==> config.mk <==
export PLATFORM = asap7
export DESIGN_NAME = reg_file_rename
export DESIGN_NICKNAME = d
export VERILOG_FILES = /design/src/rtl/reg_file_rename_pkg.sv /design/src/rtl/reg_file_rename_read_port.sv /design/src/rtl/reg_file_rename.sv
export SDC_FILE = /design/constraint.sdc
export NUM_CORES = 2
export LEC_CHECK = 0
export ABC_AREA = 1
export BUFFER_PORTS_ARGS = -buffer_cell BUFx2_ASAP7_75t_R
export CORE_ASPECT_RATIO = 0.6
export CORE_MARGIN = 1
export CORE_UTILIZATION = 45
export CORNER = TC
export DETAILED_ROUTE_END_ITERATION = 16
export PLACE_DENSITY = 0.71
export SLEW_MARGIN = 20
export SYNTH_ARGS = -nofsm -noshare
export SYNTH_HDL_FRONTEND = slang
export SYNTH_SLANG_ARGS = --single-unit
==> constraint.sdc <==
# times in ps, capacitances in fF
create_clock -name clk_in -period 400 [get_ports clk_in]
set_clock_uncertainty 10 [all_clocks]
set_input_delay 20 -clock clk_in [delete_from_list [all_inputs] [get_ports clk_in]]
set_output_delay 20 -clock clk_in [all_outputs]
set_load 0.5 [all_outputs]
==> src/rtl/reg_file_rename_pkg.sv <==
// reg_file_rename_pkg: shared widths and types for the renaming register file.
package reg_file_rename_pkg;
    localparam int REG_NUM     = 32;
    localparam int REG_IDX_BIT = 5;
    localparam int ROB_TAG_BIT = 4;
    localparam int XLEN        = 32;

    typedef logic [REG_IDX_BIT-1:0] reg_idx_t;
    typedef logic [ROB_TAG_BIT-1:0] tag_t;
    typedef logic [XLEN-1:0]        word_t;
endpackage

==> src/rtl/reg_file_rename_read_port.sv <==
// reg_file_rename_read_port: one operand lookup, resolving the architectural value,
// a same-cycle commit bypass, a ready ROB entry, or the tag still to wait on.
module reg_file_rename_read_port
    import reg_file_rename_pkg::*;
(
    input  reg_idx_t rs,
    input  word_t    reg_val,
    input  logic     reg_busy,
    input  tag_t     reg_tag,
    input  logic     commit_valid,
    input  tag_t     commit_rob_id,
    input  word_t    commit_val,
    input  logic     rob_ready,
    input  word_t    rob_val,
    output tag_t     rob_id,
    output word_t    val,
    output logic     has_dep,
    output tag_t     dep
);
    logic live;
    logic bypass;

    always_comb begin
        live    = (rs != '0) && reg_busy;
        bypass  = live && commit_valid && (commit_rob_id == reg_tag);
        has_dep = live && !bypass && !rob_ready;
        rob_id  = (rs == '0) ? '0 : reg_tag;
        dep     = rob_id;
        val     = !live   ? ((rs == '0) ? '0 : reg_val) :
                  bypass  ? commit_val :
                  rob_ready ? rob_val : '0;
    end
endmodule

==> src/rtl/reg_file_rename.sv <==
// reg_file_rename: architectural register file with per-register ROB rename tags,
// retired on commit, flushed on mispredict, looked up combinationally by the decoder.
module reg_file_rename
    import reg_file_rename_pkg::*;
(
    input  logic     clk_in,
    input  logic     rst_in,
    input  logic     rdy_in,
    input  logic     clear_flag,
    input  reg_idx_t commit_rd,
    input  word_t    commit_val,
    input  tag_t     commit_rob_id,
    input  reg_idx_t rename_rd,
    input  tag_t     rename_rob_id,
    input  reg_idx_t dec_rs1,
    input  reg_idx_t dec_rs2,
    output tag_t     rob_rs1_id,
    input  logic     rob_rs1_ready,
    input  word_t    rob_rs1_val,
    output tag_t     rob_rs2_id,
    input  logic     rob_rs2_ready,
    input  word_t    rob_rs2_val,
    output word_t    rs1_val,
    output logic     rs1_has_dep,
    output tag_t     rs1_dep,
    output word_t    rs2_val,
    output logic     rs2_has_dep,
    output tag_t     rs2_dep
);
    word_t val  [REG_NUM];
    logic  busy [REG_NUM];
    tag_t  tag  [REG_NUM];

    // x0 is never written, so it stays at its reset value of zero.
    always_ff @(posedge clk_in or negedge rst_in) begin
        if (!rst_in) begin
            for (int i = 0; i < REG_NUM; i++) begin
                val[i]  <= '0;
                busy[i] <= 1'b0;
                tag[i]  <= '0;
            end
        end else if (rdy_in) begin
            for (int i = 1; i < REG_NUM; i++) begin
                if (commit_rd == REG_IDX_BIT'(i))
                    val[i] <= commit_val;
                if (clear_flag) begin
                    busy[i] <= 1'b0;
                    tag[i]  <= '0;
                end else if (rename_rd == REG_IDX_BIT'(i)) begin
                    busy[i] <= 1'b1;
                    tag[i]  <= rename_rob_id;
                end else if (commit_rd == REG_IDX_BIT'(i) && busy[i] && tag[i] == commit_rob_id) begin
                    busy[i] <= 1'b0;
                end
            end
        end
    end

    reg_file_rename_read_port u_rs1 (
        .rs            (dec_rs1),
        .reg_val       (val[dec_rs1]),
        .reg_busy      (busy[dec_rs1]),
        .reg_tag       (tag[dec_rs1]),
        .commit_valid  (commit_rd != '0),
        .commit_rob_id (commit_rob_id),
        .commit_val    (commit_val),
        .rob_ready     (rob_rs1_ready),
        .rob_val       (rob_rs1_val),
        .rob_id        (rob_rs1_id),
        .val           (rs1_val),
        .has_dep       (rs1_has_dep),
        .dep           (rs1_dep)
    );

    reg_file_rename_read_port u_rs2 (
        .rs            (dec_rs2),
        .reg_val       (val[dec_rs2]),
        .reg_busy      (busy[dec_rs2]),
        .reg_tag       (tag[dec_rs2]),
        .commit_valid  (commit_rd != '0),
        .commit_rob_id (commit_rob_id),
        .commit_val    (commit_val),
        .rob_ready     (rob_rs2_ready),
        .rob_val       (rob_rs2_val),
        .rob_id        (rob_rs2_id),
        .val           (rs2_val),
        .has_dep       (rs2_has_dep),
        .dep           (rs2_dep)
    );
endmodule
==> flow_metrics.py <==
metrics = {
    "pwr": {
        "p_int_uw": 7467,
        "power.switching_uw": 3924,
        "swShare": 0.3444,
        "combPwrFrac": 0.334,
        "p_seq_frac": 0.416,
        "p_clk_frac": 0.250,
        "power_density_mw_per_mm2": 8849,
        "irDropWorstVdd_uv": 5026,
        "p_leak_uw": 0.8890,
    },
    "floorplan": {
        "die-area_mm2": 0.002777,
        "die_y_um": 41.22,
        "ios": 212,
        "row_count": 144,
        "die_w_um": 67.37,
        "initial_utilization": 0.4542,
        "coreArea_mm2": 0.002540,
    },
    "drt": {
        "drt_wl_total_mm": 39.58,
        "viasPerCell": 8.989,
        "m4_length_mm": 9.367,
        "first_pass_iters": 6,
        "ant_nets": 0,
        "drtIter0Drc": 3035,
        "wl_m2_mm": 11.74,
        "drcViolationCount": 0,
        "vias": 98540,
        "wl_m3_mm": 17.12,
        "routedWlPerCell_um": 3.610,
    },
    "layout": {
        "n_antenna_cell": 0,
        "fillers": 12360,
        "num-nets-final": 10620,
        "instances_no_fill": 10960,
        "drive_gt1_frac": 0.1677,
        "area_delta_synth_final_pct": 11.57,
    },
    "clock_tree": {
        "cts-root-buf": "BUFx16f",
        "path_clk_slew_ps": 22,
        "cts_made_buffers": 56,
        "cts_tree": "done",
        "insertion_delay_ps": 105,
        "cts_htree_levels": 2,
        "cts_sinks": 1147,
        "cts_buffer_depth": 3,
    },
    "synthesis": {
        "yosysSeqAreaShare": 0.3768,
        "yosys_warnings": 1,
        "synth.area.top_cells": "DFFASRHQNx1, AO21x1, NOR2x1, BUFx2, AOI21x1",
        "synth-seq-cells": 1147,
        "async_reset_ff_frac": 1.000,
        "netlist-cell-type-count": 39,
        "syn_area_mm2": 0.001154,
        "syn_avg_cell_area_um2": 0.1264,
        "synth_cells": 9127,
        "synth_top_area_share": 0.3768,
        "synth.largest_area_cell": "DFFASRHQNx1",
        "synthFlopType": "DFFASRHQNx1",
    },
    "place": {
        "place.detailed.hpwl_mm": 26.01,
        "post-place-ws_ps": -59.39,
        "dpl.cell_count": 10680,
        "gp_congestion": 0.6455,
        "io_buffers": 211,
    },
    "sta": {
        "fin_hold_ws_ps": 16.42,
        "hold_violations": 0,
        "max_freq_mhz": 1800,
        "rsz0062_at_grt": "yes",
        "slew_violations": 0,
        "fin_crit_ps": 555.5,
        "period_share": 1.389,
        "max-slew-margin-rel": 0.1468,
        "worst_slack_ps": -155.5,
        "tightest_slew_ps": 273.0,
        "setup_viol": 72,
    },
    "global_route": {
        "gr-usage-all-layers": 0.1647,
        "grt_use_m2": 0.3868,
        "gr-usage-m4": 0.09924,
        "grt_pass1_vias": 83040,
        "grt_pass1_wl_mm": 55.42,
        "grt_overflow": 0,
        "use_m3": 0.2987,
        "grt_max_degree": 114,
        "top_usage_layer": "M2",
    },
    "worst_setup_path": {
        "crit_path_start_kind": "input port",
        "worstPathArrival_ps": 526,
        "end_kind": "output port",
        "cp_max_fo": 92,
        "crit_type": "input port to output port",
        "worstPathRequired_ps": 370,
    },
    "status": {
        "outcome": "finished with violations",
        "violations": "negative setup slack",
    },
    "job": {
        "maxCapViolCount": 0,
    },
    "min_path": {
        "hold_class": "input port to flip-flop",
    },
}
## worst paths after layout
| kind | slack [ps] | to | cells after the start | start |
|---|---|---|---|---|
| max | -156 | rs2_val[19] | 12 | dec_rs2[0] |
| min reg2reg | 54 | busy[26]$_DFFE_PN0P_ | 1 | busy[26]$_DFFE_PN0P_ |
| max reg2reg | 128 | busy[22]$_DFFE_PN0P_ | 6 | tag[90]$_DFFE_PN0P_ |
| max in group asynchronous | 173 | val[703]$_DFFE_PN0P_ | 9 | rst_in |
| min | 16 | val[446]$_DFFE_PN0P_ | 3 | commit_val[30] |
| min in group asynchronous | 29 | val[490]$_DFFE_PN0P_ | 7 | rst_in |
## layout make-up
type                       instances  area, um^2  share of cell area
clock buffer                      78       27.70             0.02152
sequential                      1147       434.8              0.3377
multi-input combinational       6697       634.4              0.4928
timing repair buffer            1069       107.9             0.08383
inverter                         368       17.04             0.01324
clock inverter                    22       2.668            0.002073
tie                             1147       50.17             0.03897
tap                              434       12.66            0.009830
## per-layer routing
layer	vias to the layer above	part of all wire
M7	-	0.000025
M3	11560	0.43
M2	53370	0.30
M4	1005	0.24
M6	2	0.0026
M5	68	0.031
M1	32540	-
## state kept, by name, indices dropped and copies added (netlist names)
register and flops:
tag 124, busy 31, val 992
## synthesized netlist by cell type (25+ instances only)
cell type / instances
AND3x1: 175
XOR2x2: 126
BUFx6f: 25
BUFx2: 830
OA21x2: 89
OR3x1: 169
DFFASRHQNx1: 1147
AO21x1: 2808
AOI21x1: 410
AO32x1: 92
OAI21x1: 407
NOR2x1: 1452
AND4x1: 30
INVx1: 360
NAND2x1: 539
AND2x2: 167
OA211x2: 145
BUFx3: 43
## power by group through the flow
stage | logic, uW | registers [uW] | clock network [uW]
6_report | 3800 | 4740 | 2850
3_5_place_dp | 3660 | 4790 | 0
3_3_place_gp | 3610 | 4780 | 0
5_1_grt | 3940 | 4780 | 2920
4_1_cts | 3730 | 4730 | 2820
2_1_floorplan | 3010 | 4700 | 0
## critical path: stages
cell and delay [ps]:
BUFx8 25, INVx11 17, BUFx24 64, BUFx24 34, NAND2x1 41, OA211x2 36, AOI21x1 11, OA211x2 35
OR3x1 43, AO21x1 35, OAI21x1 10, BUFx3 19
## per-stage QoR
stage | power (uW) | setup TNS [ps] | area [um^2] | util
final | 11390 | -8241 | 1287 | 0.5068
after global routing | 11640 | -9466 | 1287 | 0.5068
after CTS | 11280 | -8648 | 1284 | 0.5055
after detailed placement | 8451 | -2940 | 1239 | 0.4877
after global placement | 8392 | -2739 | 1239 | 0.4877
after floorplan | 7709 | 0 | 1204 | -
## cell families (layout without fill, tap and decap cells)
family,Yosys count,in the layout,share of synthesized area
XOR/XNOR,126,126,0.01751
AO/OA/AOI/OAI,3991,3991,0.3330
AND/OR/NAND/NOR,2580,2580,0.1979
other,1,1147,0.00003791
buffers and inverters,1282,1537,0.07469
flip-flops,1147,1147,0.3768
## cell usage in the layout (no fill, tap or decap), drive strengths merged
| cell | instances |
|---|---|
| NOR3 | 2 |
| OR2 | 4 |
| TIEHI | 1147 |
| NAND3 | 15 |
| AND5 | 1 |
| AO21 | 2808 |
| AOI211 | 3 |
| OA21 | 89 |
| NAND2 | 545 |
| XOR2 | 126 |
| NOR2 | 1456 |
| CKINVDC | 3 |
| INV | 387 |
| AND3 | 177 |
| AND2 | 167 |
| AO32 | 92 |
| OR4 | 14 |
| BUF | 1147 |
| OA22 | 1 |
| AND4 | 30 |
| AOI221 | 12 |
| OA211 | 145 |
| OR3 | 169 |
| DFFASRHQN | 1147 |
| OAI21 | 407 |
| AOI22 | 24 |
| AOI21 | 410 |
## repair_timing
action	CTS	global route
endpoints found under the setup margin	78	80
hold endpoints to repair	1043	0
hold buffers	151	0
pin swaps	46	46
setup buffers	15	9
cloned	3	1
Power figures use the tool's default switching activity.
